--- src/rtl/rst_seq_pkg.sv ---
// Shared definitions for the reset sequencer: FSM state encoding, counter sizing
// and parameter legality.
package rst_seq_pkg;

    typedef enum logic [1:0] {
        StIdle    = 2'd0,
        StAssert  = 2'd1,
        StWaitRdy = 2'd2,
        StGap     = 2'd3
    } seq_state_e;

    function automatic int unsigned max3(input int unsigned a, input int unsigned b,
                                         input int unsigned c);
        int unsigned m;
        m = (a > b) ? a : b;
        return (m > c) ? m : c;
    endfunction

    // One spare bit so the phase counter can never wrap before its compare hits.
    function automatic int unsigned cnt_width(input int unsigned hold_cycles,
                                              input int unsigned stage_gap,
                                              input int unsigned ready_timeout);
        return $clog2(max3(hold_cycles, stage_gap, ready_timeout)) + 1;
    endfunction

    function automatic int unsigned idx_width(input int unsigned num_stages);
        return (num_stages > 1) ? $clog2(num_stages) : 1;
    endfunction

    function automatic bit params_legal(input int unsigned num_stages,
                                        input int unsigned hold_cycles,
                                        input int unsigned stage_gap,
                                        input int unsigned ready_timeout);
        return (num_stages >= 1) && (num_stages <= 8) && (hold_cycles >= 1) &&
               (stage_gap >= 1) && (ready_timeout >= 1);
    endfunction

endpackage

--- src/rtl/reset_sequencer_if.sv ---
// Request/acknowledge and status bundle between the reset sequencer and the
// domains it controls.
interface reset_sequencer_if #(
    parameter int unsigned NUM_STAGES = 3
);

    logic                  rst_req;
    logic [NUM_STAGES-1:0] stage_ready;
    logic [NUM_STAGES-1:0] stage_rst;
    logic                  seq_busy;
    logic                  seq_done;
    logic [NUM_STAGES-1:0] timeout_flags;

    modport master (
        input  rst_req,
        input  stage_ready,
        output stage_rst,
        output seq_busy,
        output seq_done,
        output timeout_flags
    );

    modport slave (
        output rst_req,
        output stage_ready,
        input  stage_rst,
        input  seq_busy,
        input  seq_done,
        input  timeout_flags
    );

endinterface

--- src/rtl/seq_timer.sv ---
// Phase counter shared by the hold, ready-wait and gap phases; flags the edge on
// which the selected phase length is reached.
module seq_timer #(
    parameter int unsigned Width = 8
) (
    input  logic             clk,
    input  logic             rst_n,
    input  logic             clr,
    input  logic             en,
    input  logic [Width-1:0] last_val,
    output logic             expired
);

    logic [Width-1:0] cnt_q;
    logic [Width-1:0] cnt_d;

    always_comb begin
        cnt_d = cnt_q;
        if (clr) begin
            cnt_d = '0;
        end else if (en) begin
            cnt_d = cnt_q + Width'(1);
        end
    end

    always_ff @(posedge clk or negedge rst_n) begin
        if (!rst_n) begin
            cnt_q <= '0;
        end else begin
            cnt_q <= cnt_d;
        end
    end

    // last_val is the phase length minus one, so this is high on the N-th edge.
    assign expired = (cnt_q == last_val);

endmodule

--- src/rtl/reset_sequencer.sv ---
// Holds all downstream domains in reset, then releases them one by one in index
// order, each after its ready acknowledge (or a timeout) and a fixed gap.
module reset_sequencer
    import rst_seq_pkg::*;
#(
    parameter int unsigned NUM_STAGES    = 3,
    parameter int unsigned HOLD_CYCLES   = 16,
    parameter int unsigned STAGE_GAP     = 8,
    parameter int unsigned READY_TIMEOUT = 1024
) (
    input  logic                sys_clk,
    input  logic                sys_rst_n,
    reset_sequencer_if.master   bus
);

    localparam int unsigned CW = cnt_width(HOLD_CYCLES, STAGE_GAP, READY_TIMEOUT);
    localparam int unsigned IW = idx_width(NUM_STAGES);

    localparam logic [IW-1:0] LastIdx     = IW'(NUM_STAGES - 1);
    localparam logic [CW-1:0] HoldLast    = CW'(HOLD_CYCLES - 1);
    localparam logic [CW-1:0] GapLast     = CW'(STAGE_GAP - 1);
    localparam logic [CW-1:0] TimeoutLast = CW'(READY_TIMEOUT - 1);

    if (!params_legal(NUM_STAGES, HOLD_CYCLES, STAGE_GAP, READY_TIMEOUT)) begin : g_param_check
        $error("reset_sequencer: illegal parameter combination");
    end

    seq_state_e            state_q, state_d;
    logic [IW-1:0]         idx_q, idx_d;
    logic [NUM_STAGES-1:0] stage_rst_q, stage_rst_d;
    logic [NUM_STAGES-1:0] flags_q, flags_d;
    logic                  busy_q, busy_d;
    logic                  done_q, done_d;

    logic                  timer_clr;
    logic                  timer_en;
    logic [CW-1:0]         timer_last;
    logic                  timer_expired;
    logic                  ready_sel;

    seq_timer #(
        .Width (CW)
    ) u_seq_timer (
        .clk      (sys_clk),
        .rst_n    (sys_rst_n),
        .clr      (timer_clr),
        .en       (timer_en),
        .last_val (timer_last),
        .expired  (timer_expired)
    );

    always_comb begin
        timer_last = '0;
        unique case (state_q)
            StAssert:  timer_last = HoldLast;
            StWaitRdy: timer_last = TimeoutLast;
            StGap:     timer_last = GapLast;
            default:   timer_last = '0;
        endcase
    end

    assign ready_sel = bus.stage_ready[idx_q];

    always_comb begin
        state_d     = state_q;
        idx_d       = idx_q;
        stage_rst_d = stage_rst_q;
        flags_d     = flags_q;
        busy_d      = busy_q;
        done_d      = 1'b0;
        timer_clr   = 1'b0;
        timer_en    = (state_q != StIdle);

        // A new request restarts from any state, even on the would-be done edge.
        if (bus.rst_req) begin
            state_d     = StAssert;
            idx_d       = '0;
            stage_rst_d = '1;
            flags_d     = '0;
            busy_d      = 1'b1;
            timer_clr   = 1'b1;
        end else begin
            unique case (state_q)
                StIdle: begin
                    busy_d = 1'b0;
                end
                StAssert: begin
                    if (timer_expired) begin
                        stage_rst_d[0] = 1'b0;
                        timer_clr      = 1'b1;
                        state_d        = StWaitRdy;
                    end
                end
                StWaitRdy: begin
                    if (ready_sel || timer_expired) begin
                        if (!ready_sel) begin
                            flags_d[idx_q] = 1'b1;
                        end
                        timer_clr = 1'b1;
                        if (idx_q == LastIdx) begin
                            done_d  = 1'b1;
                            busy_d  = 1'b0;
                            state_d = StIdle;
                        end else begin
                            state_d = StGap;
                        end
                    end
                end
                StGap: begin
                    if (timer_expired) begin
                        idx_d              = idx_q + IW'(1);
                        stage_rst_d[idx_d] = 1'b0;
                        timer_clr          = 1'b1;
                        state_d            = StWaitRdy;
                    end
                end
                default: begin
                    state_d = StIdle;
                end
            endcase
        end
    end

    always_ff @(posedge sys_clk or negedge sys_rst_n) begin
        if (!sys_rst_n) begin
            state_q     <= StAssert;
            idx_q       <= '0;
            stage_rst_q <= '1;
            flags_q     <= '0;
            busy_q      <= 1'b1;
            done_q      <= 1'b0;
        end else begin
            state_q     <= state_d;
            idx_q       <= idx_d;
            stage_rst_q <= stage_rst_d;
            flags_q     <= flags_d;
            busy_q      <= busy_d;
            done_q      <= done_d;
        end
    end

    assign bus.stage_rst     = stage_rst_q;
    assign bus.seq_busy      = busy_q;
    assign bus.seq_done      = done_q;
    assign bus.timeout_flags = flags_q;

endmodule
--- src/flat_wrapper.sv ---
// flat-port wrapper written by rule: the top's interface ports become plain ports
module reset_sequencer_flat import rst_seq_pkg::*;
#(
    parameter int unsigned NUM_STAGES    = 3,
    parameter int unsigned HOLD_CYCLES   = 16,
    parameter int unsigned STAGE_GAP     = 8,
    parameter int unsigned READY_TIMEOUT = 1024
)
  (sys_clk, sys_rst_n, bus_rst_req, bus_stage_ready, bus_stage_rst, bus_seq_busy, bus_seq_done, bus_timeout_flags);
  reset_sequencer_if #(.NUM_STAGES(NUM_STAGES)) bus_i ();
  input  logic sys_clk;
  input  logic sys_rst_n;
  input wire logic [$bits(bus_i.rst_req)-1:0] bus_rst_req;
  input wire logic [$bits(bus_i.stage_ready)-1:0] bus_stage_ready;
  output wire logic [$bits(bus_i.stage_rst)-1:0] bus_stage_rst;
  output wire logic [$bits(bus_i.seq_busy)-1:0] bus_seq_busy;
  output wire logic [$bits(bus_i.seq_done)-1:0] bus_seq_done;
  output wire logic [$bits(bus_i.timeout_flags)-1:0] bus_timeout_flags;
  assign bus_i.rst_req = bus_rst_req;
  assign bus_i.stage_ready = bus_stage_ready;
  assign bus_stage_rst = bus_i.stage_rst;
  assign bus_seq_busy = bus_i.seq_busy;
  assign bus_seq_done = bus_i.seq_done;
  assign bus_timeout_flags = bus_i.timeout_flags;
  reset_sequencer #(.NUM_STAGES(NUM_STAGES), .HOLD_CYCLES(HOLD_CYCLES), .STAGE_GAP(STAGE_GAP), .READY_TIMEOUT(READY_TIMEOUT)) u_core (.sys_clk(sys_clk), .sys_rst_n(sys_rst_n), .bus(bus_i));
endmodule
--- config.mk ---
export PLATFORM = ihp-sg13g2
export DESIGN_NAME = reset_sequencer_flat
export DESIGN_NICKNAME = d
export VERILOG_FILES = /design/src/rtl/rst_seq_pkg.sv /design/src/rtl/reset_sequencer_if.sv /design/src/rtl/seq_timer.sv /design/src/rtl/reset_sequencer.sv /design/src/flat_wrapper.sv
export SDC_FILE = /design/constraint.sdc
export NUM_CORES = 1
export LEC_CHECK = 0
export ABC_AREA = 1
export BUFFER_PORTS_ARGS = -buffer_cell sg13g2_buf_2
export CORE_MARGIN = 22
export CORE_UTILIZATION = 60
export CTS_BUF_LIST = sg13g2_buf_8
export DETAILED_ROUTE_END_ITERATION = 7
export GPL_TIMING_DRIVEN = 0
export PLACE_DENSITY = 0.83
export SKIP_LAST_GASP = 1
export SLEW_MARGIN = 20
export SYNTH_ARGS = -nofsm -noshare
export SYNTH_HDL_FRONTEND = slang
export SYNTH_HIERARCHICAL = 1
export SYNTH_SLANG_ARGS = --single-unit
--- constraint.sdc ---
create_clock -name sys_clk -period 2.3 [get_ports sys_clk]
set_clock_uncertainty 0.05 [all_clocks]
set_input_delay 0.575 -clock sys_clk [delete_from_list [all_inputs] [get_ports sys_clk]]
set_output_delay 0.575 -clock sys_clk [all_outputs]
set_load 0.01 [all_outputs]
==> results.yml, run 1 <==
outcome:
  outcome: "finished clean"
synth:
  syn-instance-count: 162
  yosysUniqueCellTypes: 20
  mappedNetlistNets: 168
  yosys_warnings: 5
  area_fraction_of_the_dominant_cell_type_after_synthesis_pct: 48.6
  post-synth-top-area-cell: "sg13g2_dfrbpq_1"
  postSynthAreaPerCell_um2: 14.3
  post_synth_main_area_contributors: "sg13g2_dfrbpq_1 (49%), sg13g2_nor2_1 (7.8%), sg13g2_nand2_1 (7.5%)"
  mappedNetlistArea_um2: 2320
  ys_seq_elements: 23
  seq_area_frac_synth_pct: 48.6
clock_tree:
  clk-insertion-delay-late_ns: 0.14
  post_cts.resized_instances: 0
  post_cts_hold_buffer_count: 0
  number_of_clock_sinks: 23
  post-cts-setup-buffer-count: 0
  cts-root-buf: "sg13g2_buf_8"
  htree_levels: 2
  cts_tree: "built"
  worst_setup_hold_path_clk_slew_ns: 0.03
  cts_made_buffers: 5
  cts.path.max_buffers: 2
timing:
  final_max_slew_viol_count: 0
  timing_hold_violations_final: 0
  setup_ws_ns: 0.276
  period_share_pct: 88.0
  holdWs_ns: 0.231
  setup_total_negative_slack_ns: 0
  fmax_mhz: 494
  report.final.setup_viol: 0
  tightest_slew_ns: 0.238
  pins_over_their_fanout_limit: 0
  max-slew-margin-rel_pct: 90.5
  rsz0062_at_grt: "false"
  min_period_ns: 2.02
grt:
  via_count_of_the_first_global_routing_pass: 1085
  grt_use_total_pct: 5.20
  grt_first_pass_wirelength_um: 6290
  grt_remaining_overflow: 0
  largest_net_degree_at_the_start_of_global_routing: 9
  number_of_antenna_violations_at_the_first_check_in_global_routing: 0
layout:
  areaGrowthSynthToFinish_pct: 12.3
  layout_common_cells: "sg13g2_nor2_1 (25), sg13g2_nand2_1 (24), sg13g2_dfrbpq_1 (23)"
  design.final.nets: 194
  insertedDiodeCount: 0
  layout_commonest_cell: "sg13g2_nor2_1"
  stdcell_area_um2: 2610
  layout-drive-gt1-share_pct: 15.5
floorplan:
  die_area_um2: 11300
  core_area_um2: 3740
  design.portCount: 14
  floorplan.initialDensity_pct: 62.0
  number_of_core_rows: 16
  dieWidth_um: 106
  die_y_um: 106
  num_tap_cells: 0
worst_setup_path:
  critical_path_arrival_ns: 1.99
  cp-startpoint: "u_core/state_q[0]"
  slowest_stage: "sg13g2_dfrbpq_1"
  worstPathCellList: "nand2_1 > inv_1 > buf_1 > xor2_1 > nor3_1 > nand4_1 > nor2_1 > inv_1 > nor2_1 > nand3b_1 > nand2_2 > inv_1 > inv_1 > nand2_1 > a21oi_1"
  worst-path-max-fanout: 8
  crit_family: "simple AND/OR/NAND/NOR gates"
  cp_common_cell: "sg13g2_inv_1"
  worstSetupPathType: "reg2reg"
  critical_path.reg2reg.startpoint: "u_core/state_q[0]"
  cp.buffers_inverters: 5
  worstPathRequired_ns: 2.27
  endpoint_kind: "register"
  max_stage_delay_ns: 0.24
  critical_path.startpoint_type: "register"
power_and_ir_drop:
  total_power_mw: 0.950
  worst_ir_drop_vdd_mv: 3.93
  p_leak_nw: 79.2
  pwr_density_cell_nw_per_um2: 365
routing:
  route.vias.total: 1069
  route.detailed.wl_per_inst_um: 20.0
  drc: 0
  firstDrtPassIters: 4
  avgViaCountPerCell: 5.72
  drt_wl_total_um: 3740
  detail_route.iter0.violations: 53
  antenna_left: 0
job:
  drv_cap: 0
placed_design:
  pre_cts_ws_ns: 0.298
  hpwlAfterDp_um: 3000
  globalplace.congestion: 0.500
  dpl_cell_area_um2: 2480
  io_buf_count: 13
worst_hold_path:
  hold_path_startpoint: "u_core/bus.timeout_flags[0]"
  worstHoldPathType: "reg2reg"
[cell families (layout without fill, tap and decap cells)]
group / after synthesis / count (layout) / synth area share [%]
other cells: 1 / 1 / 0.313
buf+inv: 24 / 49 / 6.25
xor+xnor: 12 / 12 / 7.51
compound gates: 18 / 18 / 7.04
simple gates: 84 / 84 / 30.3
flops: 23 / 23 / 48.6
[per-stage QoR]
step | util, % | std cells
floorplan | - | 162
global placement | 65.1 | 175
detailed placement | 66.3 | 181
CTS | 69.6 | 187
global route | 69.6 | 187
finish | 69.6 | 187
[Yosys cell counts]
library cell	number
sg13g2_a21oi_1	13
sg13g2_and2_1	1
sg13g2_buf_2	1
sg13g2_dfrbpq_1	23
sg13g2_inv_1	21
sg13g2_inv_4	2
sg13g2_nand2_1	24
sg13g2_nand2_2	4
sg13g2_nand3_1	12
sg13g2_nand3b_1	1
sg13g2_nand4_1	2
sg13g2_nor2_1	25
sg13g2_nor2_2	1
sg13g2_nor2b_2	2
sg13g2_nor3_1	11
sg13g2_nor3_2	1
sg13g2_o21ai_1	5
sg13g2_tielo	1
sg13g2_xnor2_1	6
sg13g2_xor2_1	6
[worst min-delay path, stage by stage, from the launching register on]
cell and delay [ns]:
sg13g2_dfrbpq_1 0.17, sg13g2_a21oi_1 0.04, sg13g2_nor2_1 0.03
[final cells by class]
class | count | area, µm²
fill | 208 | 1140
sequential | 23 | 1130
multi-input combinational | 114 | 1040
timing repair buffer | 19 | 161
inverter | 23 | 136
clock buffer | 5 | 118
buffer | 1 | 9.07
tie | 1 | 7.26
clock inverter | 1 | 5.44
[flip-flops by register name (all words and copies together) (netlist names)]
signal and flops:
u_core/u_seq_timer/cnt_q 11, u_core/bus.seq_busy 1, u_core/state_q 2, u_core/bus.timeout_flags 3, u_core/bus.seq_done 1, u_core/bus.stage_rst 3
u_core/idx_q 2
[worst paths after layout]
path	endpoint	slack (ns)	depth (start not counted)
max	u_core/u_seq_timer/cnt_q[9]	0.28	15
min	u_core/bus.timeout_flags[0]	0.23	2
max reg2reg	u_core/u_seq_timer/cnt_q[9]	0.28	15
min reg2reg	u_core/bus.timeout_flags[0]	0.23	2
max in group asynchronous	u_core/bus.seq_busy	1.19	3
min in group asynchronous	u_core/u_seq_timer/cnt_q[3]	0.70	2
[where the power goes]
part	internal [mW]	switching [mW]
registers	0.569	0.0170
logic	0.0417	0.0626
clock network	0.161	0.0978
[metal layers]
layer   up-vias  wire, µm  GRT usage, %
Metal3       29      1380          7.31
Metal1      584         -             -
Metal4        0       137             0
Metal2      456      2230          14.5
Metal5        -         0             0
Note: power is estimated with default switching activity, not from simulation.
==> run 2: changes to the inputs <==
--- a/config.mk
+++ b/config.mk
@@ -5,7 +5,7 @@
 export SDC_FILE = /design/constraint.sdc
 export NUM_CORES = 1
 export LEC_CHECK = 0
-export ABC_AREA = 1
+export ABC_AREA = 0
 export BUFFER_PORTS_ARGS = -buffer_cell sg13g2_buf_2
 export CORE_MARGIN = 22
 export CORE_UTILIZATION = 60
==> results.yml, run 2 <==
routing:
  metal3_length_um: 1540
  metal4_wirelength_um: 152
  drc: 0
  firstDrtPassIters: 4
  route.vias.total: 1046
  drt_wl_total_um: 3900
  route.detailed.wl_per_inst_um: 22.7
  routed.top_layer: "Metal4"
  avgViaCountPerCell: 6.08
  metal2_length_um: 2210
  detail_route.iter0.violations: 99
  antenna_left: 0
timing:
  period_share_pct: 90.9
  min_period_ns: 2.09
  final_max_slew_viol_count: 0
  tightest_slew_ns: 0.304
  fmax_mhz: 479
  max-slew-margin-rel_pct: 87.9
  pins_over_their_fanout_limit: 0
  timing_hold_violations_final: 0
  setup_total_negative_slack_ns: 0
  setup_ws_ns: 0.210
  holdWs_ns: 0.244
  rsz0062_at_grt: "false"
  report.final.setup_viol: 0
outcome:
  outcome: "finished clean"
worst_setup_path:
  cp_common_cell: "sg13g2_buf_1"
  endpoint_kind: "register"
  cp-startpoint: "u_core/state_q[0]"
  r2r_path_end: "u_core/u_seq_timer/cnt_q[8]"
  critical_path_arrival_ns: 2.06
  crit_path_end: "u_core/u_seq_timer/cnt_q[8]"
  slowest_stage: "sg13g2_dfrbpq_1"
  register_to_register_setup_slack_ns: 0.21
  worstPathCellList: "nand2_1 > inv_2 > xnor2_1 > nand4_1 > nor3_2 > buf_2 > nor2b_1 > a21o_1 > o21ai_1 > buf_1 > buf_1 > nor2_1 > mux2_1"
  critical_path.startpoint_type: "register"
  worstPathRequired_ns: 2.27
  worst_reg2reg_path_depth: 13
  critical_path.reg2reg.startpoint: "u_core/state_q[0]"
  worst-path-max-fanout: 8
  worstSetupPathType: "reg2reg"
  max_stage_delay_ns: 0.27
floorplan:
  dieWidth_um: 106
  floorplan.initialDensity_pct: 61.8
  die_area_um2: 11300
  design.portCount: 14
  num_tap_cells: 0
  die_y_um: 106
  number_of_core_rows: 16
  core_area_um2: 3740
placed_design:
  pre_cts_ws_ns: 0.0142
  io_buf_count: 13
  globalplace.congestion: 0.468
  hpwlAfterDp_um: 2980
  dpl_cell_area_um2: 2490
job:
  drv_cap: 0
synth:
  seq_area_frac_synth_pct: 48.7
  yosysUniqueCellTypes: 25
  synthTopCellsByCount: "sg13g2_dfrbpq_1 (23), sg13g2_inv_1 (16), sg13g2_xnor2_1 (15), sg13g2_nor2_1 (14), sg13g2_a21oi_1 (11)"
  ys.flop_type: "sg13g2_dfrbpq_1"
  post-synth-top-count-cell: "sg13g2_dfrbpq_1"
  post-synth-top-area-cell: "sg13g2_dfrbpq_1"
  yosys_warnings: 5
  mappedNetlistArea_um2: 2320
  mappedNetlistNets: 148
  post_synth_main_area_contributors: "sg13g2_dfrbpq_1 (49%), sg13g2_xnor2_1 (9.4%), sg13g2_nor2_1 (4.4%)"
  syn-instance-count: 142
  postSynthAreaPerCell_um2: 16.3
  ys_seq_elements: 23
  area_fraction_of_the_dominant_cell_type_after_synthesis_pct: 48.7
grt:
  grt_first_pass_wirelength_um: 6330
  number_of_antenna_violations_at_the_first_check_in_global_routing: 0
  grt_use_total_pct: 5.18
  grt_remaining_overflow: 0
  via_count_of_the_first_global_routing_pass: 1087
  largest_net_degree_at_the_start_of_global_routing: 9
clock_tree:
  cts-root-buf: "sg13g2_buf_8"
  number_of_clock_sinks: 23
  cts_tree: "built"
  worst_setup_hold_path_clk_slew_ns: 0.03
  cts.path.max_buffers: 2
  htree_levels: 2
  clk-insertion-delay-late_ns: 0.14
  cts_made_buffers: 5
layout:
  layout_common_cells: "sg13g2_dfrbpq_1 (23), sg13g2_inv_1 (16), sg13g2_xnor2_1 (15)"
  areaGrowthSynthToFinish_pct: 14.5
  largest-register: "u_core/u_seq_timer/cnt_q"
  insertedDiodeCount: 0
  largest_register_ffs: 11
  layout-drive-gt1-share_pct: 14.0
  layout_commonest_cell: "sg13g2_dfrbpq_1"
  filler_cell_count: 188
  design.final.nets: 179
  stdcell_area_um2: 2650
power_and_ir_drop:
  worst_ir_drop_vdd_mv: 2.90
  pwr_density_cell_nw_per_um2: 315
  p_leak_nw: 79.1
  total_power_mw: 0.836
worst_hold_path:
  worstHoldPathType: "reg2reg"
run 2: worst max-delay path, delay by kind of cell (launching register included):
family	cells	cell delay, ns
flip-flops	1	0.27
AND/OR/NAND/NOR	5	0.57
buffers and inverters	4	0.57
XOR/XNOR	1	0.11
AO/OA/AOI/OAI	2	0.29
multiplexers	1	0.11
run 2: cell type report:
| type | instances | area, µm² | area share [%] |
|---|---|---|---|
| inverters | 16 | 88.9 | 3.35 |
| multi-input cells | 99 | 1080 | 40.6 |
| flip-flops and latches | 23 | 1130 | 42.5 |
| repair buffers | 24 | 200 | 7.53 |
| clock inverters | 1 | 5.44 | 0.205 |
| plain buffers | 3 | 29.0 | 1.10 |
| tie cells | 1 | 7.26 | 0.274 |
| clock buffers | 5 | 118 | 4.45 |
run 2: per-stage QoR:
stage                     std cells  utilization, %
after floorplan                 142               -
after global placement          155            65.0
after detailed placement        163            66.5
after CTS                       169            69.8
after global routing            172            70.8
final                           172            70.8
run 2: kinds of logic after synthesis:
group           count (synthesis)  share of synthesized area (%)
xor+xnor                       17                           10.7
buf+inv                        19                           5.02
compound gates                 24                           9.95
other cells                     1                          0.313
flops                          23                           48.7
mux                             5                           3.92
simple gates                   53                           21.5
run 2: routing by layer:
metal | vias up | track usage, %
Metal1 | 553 | -
Metal2 | 461 | 14.5
Metal3 | 32 | 7.24
Metal4 | 0 | 0
Metal5 | - | 0
run 2: power by group:
part	total, mW	internal [mW]	switching (mW)
registers	0.550	0.546	0.00351
logic	0.0293	0.0115	0.0177
clock network	0.257	0.161	0.0950
run 2: how the worst min path moves through the flow:
| stage | from | to | slack [ns] | cells past startpoint |
|---|---|---|---|---|
| 2_1_floorplan | u_core/bus.timeout_flags[1] | u_core/bus.timeout_flags[1] | 0.24 | 2 |
| 3_3_place_gp | u_core/bus.timeout_flags[0] | u_core/bus.timeout_flags[0] | 0.23 | 2 |
| 3_5_place_dp | u_core/bus.stage_rst[0] | u_core/bus.stage_rst[0] | 0.24 | 2 |
| 4_1_cts | u_core/bus.stage_rst[0] | u_core/bus.stage_rst[0] | 0.25 | 2 |
| 5_1_grt | u_core/bus.timeout_flags[0] | u_core/bus.timeout_flags[0] | 0.27 | 2 |
| 6_report | u_core/bus.timeout_flags[0] | u_core/bus.timeout_flags[0] | 0.24 | 2 |
run 2: what timing repair did:
| item | CTS | global route |
|---|---|---|
| resized for setup | 0 | 4 |
| hold buffers | 0 | 0 |
| setup endpoints to repair | 0 | 9 |
| setup buffers | 0 | 3 |
==> run 3: changes to the inputs <==
--- a/config.mk
+++ b/config.mk
@@ -12,7 +12,7 @@
 export CTS_BUF_LIST = sg13g2_buf_8
 export DETAILED_ROUTE_END_ITERATION = 7
 export GPL_TIMING_DRIVEN = 0
-export PLACE_DENSITY = 0.83
+export PLACE_DENSITY = 0.84
 export SKIP_LAST_GASP = 1
 export SLEW_MARGIN = 20
 export SYNTH_ARGS = -nofsm -noshare
==> results.yml, run 3 (synthesis results as in run 2) <==
worst_setup_path:
  worstPathCellList: "nand2_1 > inv_2 > xnor2_1 > nand4_1 > nor3_1 > buf_1 > nor2b_1 > a21o_1 > o21ai_1 > buf_1 > buf_2 > nor2_1 > mux2_1"
  critical_path.reg2reg.startpoint: "u_core/state_q[0]"
  critical_path_arrival_ns: 2.02
  r2r_path_end: "u_core/u_seq_timer/cnt_q[6]"
  cp_common_cell: "sg13g2_buf_1"
  critical_path.startpoint_type: "register"
  worstPathRequired_ns: 2.27
  max_stage_delay_ns: 0.27
  endpoint_kind: "register"
  worst_reg2reg_path_depth: 13
  slowest_stage: "sg13g2_dfrbpq_1"
  register_to_register_setup_slack_ns: 0.25
  worst-path-max-fanout: 8
  worstSetupPathType: "reg2reg"
clock_tree:
  post_cts_hold_buffer_count: 0
  number_of_clock_sinks: 23
  cts_made_buffers: 5
  cts_tree: "built"
  cts.path.max_buffers: 2
  cts-root-buf: "sg13g2_buf_8"
  worst_setup_hold_path_clk_slew_ns: 0.03
  htree_levels: 2
  clk-insertion-delay-late_ns: 0.14
timing:
  holdWs_ns: 0.237
  report.final.setup_viol: 0
  final_max_slew_viol_count: 0
  timing_hold_violations_final: 0
  rsz0062_at_grt: "false"
  setup_total_negative_slack_ns: 0
  pins_over_their_fanout_limit: 0
  tightest_slew_ns: 0.310
  max-slew-margin-rel_pct: 87.6
  period_share_pct: 89.0
  min_period_ns: 2.05
  fmax_mhz: 488
worst_hold_path:
  timing.hold.worst_endpoint: "u_core/bus.timeout_flags[1]"
  hold_path_startpoint: "u_core/bus.timeout_flags[1]"
  worstHoldPathType: "reg2reg"
  hold-path-cell-count: 2
power_and_ir_drop:
  p_leak_nw: 84.3
  pwr_density_cell_nw_per_um2: 317
  worst_ir_drop_vdd_mv: 3.21
placed_design:
  globalplace.congestion: 0.453
  io_buf_count: 13
  hpwlAfterDp_um: 2980
floorplan:
  die_y_um: 106
  core_area_um2: 3740
  num_tap_cells: 0
  floorplan.initialDensity_pct: 61.8
  number_of_core_rows: 16
  design.portCount: 14
  dieWidth_um: 106
  die_area_um2: 11300
layout:
  insertedDiodeCount: 0
  final_util_pct: 70.2
  largest_register_ffs: 11
  largest-register: "u_core/u_seq_timer/cnt_q"
  layout_commonest_cell: "sg13g2_dfrbpq_1"
  layout_common_cells: "sg13g2_dfrbpq_1 (23), sg13g2_inv_1 (16), sg13g2_xnor2_1 (15)"
  layout-drive-gt1-share_pct: 13.5
  areaGrowthSynthToFinish_pct: 13.6
  design.final.nets: 177
routing:
  drc: 0
  drt_wl_total_um: 3800
  detail_route.iter0.violations: 56
  route.detailed.wl_per_inst_um: 22.4
  route.vias.total: 1013
  antenna_left: 0
  avgViaCountPerCell: 5.96
  firstDrtPassIters: 4
grt:
  grt_use_total_pct: 5.43
  largest_net_degree_at_the_start_of_global_routing: 9
  grt_remaining_overflow: 0
  number_of_antenna_violations_at_the_first_check_in_global_routing: 0
  via_count_of_the_first_global_routing_pass: 1083
  grt_first_pass_wirelength_um: 6440
job:
  drv_cap: 0
outcome:
  outcome: "finished clean"
==> run 3: cell count changes in the layout (fill, tap and decap cells not counted), sizes merged <==
cell	delta
buf	-2
==> run 3: worst max-delay path by stage <==
stage / startpoint / end / cells after the start
after floorplan: u_core/state_q[0] / u_core/u_seq_timer/cnt_q[9] / 11
after global placement: u_core/state_q[0] / u_core/u_seq_timer/cnt_q[8] / 11
after detailed placement: u_core/state_q[0] / u_core/u_seq_timer/cnt_q[6] / 13
after CTS: u_core/state_q[0] / u_core/u_seq_timer/cnt_q[9] / 13
after global routing: u_core/state_q[0] / u_core/u_seq_timer/cnt_q[9] / 13
final: u_core/state_q[0] / u_core/u_seq_timer/cnt_q[6] / 13
==> run 3: final cells by class <==
type                       count  area [µm²]
sequential                    23        1130
fill                         174        1120
multi-input combinational     99        1070
timing repair buffer          22         185
clock buffer                   5         118
inverter                      16        88.9
buffer                         3        29.0
tie                            1        7.26
clock inverter                 1        5.44
==> run 3: metal layers <==
metal	part of all wire (%)	routed length (µm)	vias to the layer above	GRT usage (%)
Metal1	-	-	546	-
Metal3	38	1450	18	6.85
Metal5	0	0	-	0
Metal2	58	2220	449	16.2
Metal4	3.4	128	0	0
==> run 3: critical path, delay by kind of cell (launching register included) <==
| family | cells | cell delay, ns |
|---|---|---|
| AOI/OAI and AO/OA | 2 | 0.24 |
| buffers and inverters | 4 | 0.58 |
| xor gates and xnor gates | 1 | 0.11 |
| DFF | 1 | 0.27 |
| and+or+nand+nor | 5 | 0.56 |
| muxes | 1 | 0.11 |
==> run 3: timing repair <==
item | in CTS | in global routing
pin swaps | 1 | 0
gates resized for setup | 0 | 3
setup buffers | 1 | 0
endpoints found under the setup margin | 3 | 3
==> run 3: power by group <==
part	internal (mW)	switching, mW
clock network	0.161	0.0925
registers	0.547	0.00352
logic	0.0112	0.0172
==> run 3: through the flow <==
step	setup slack (ns)	std cells	power [mW]	instance area, µm²
finish	0.252	170	0.832	2630
global route	0.0685	170	0.855	2630
CTS	0.184	170	0.837	2620
detailed placement	-0.00675	163	0.582	2490
global placement	-0.00435	155	0.578	2430
floorplan	0.345	142	0.568	2320
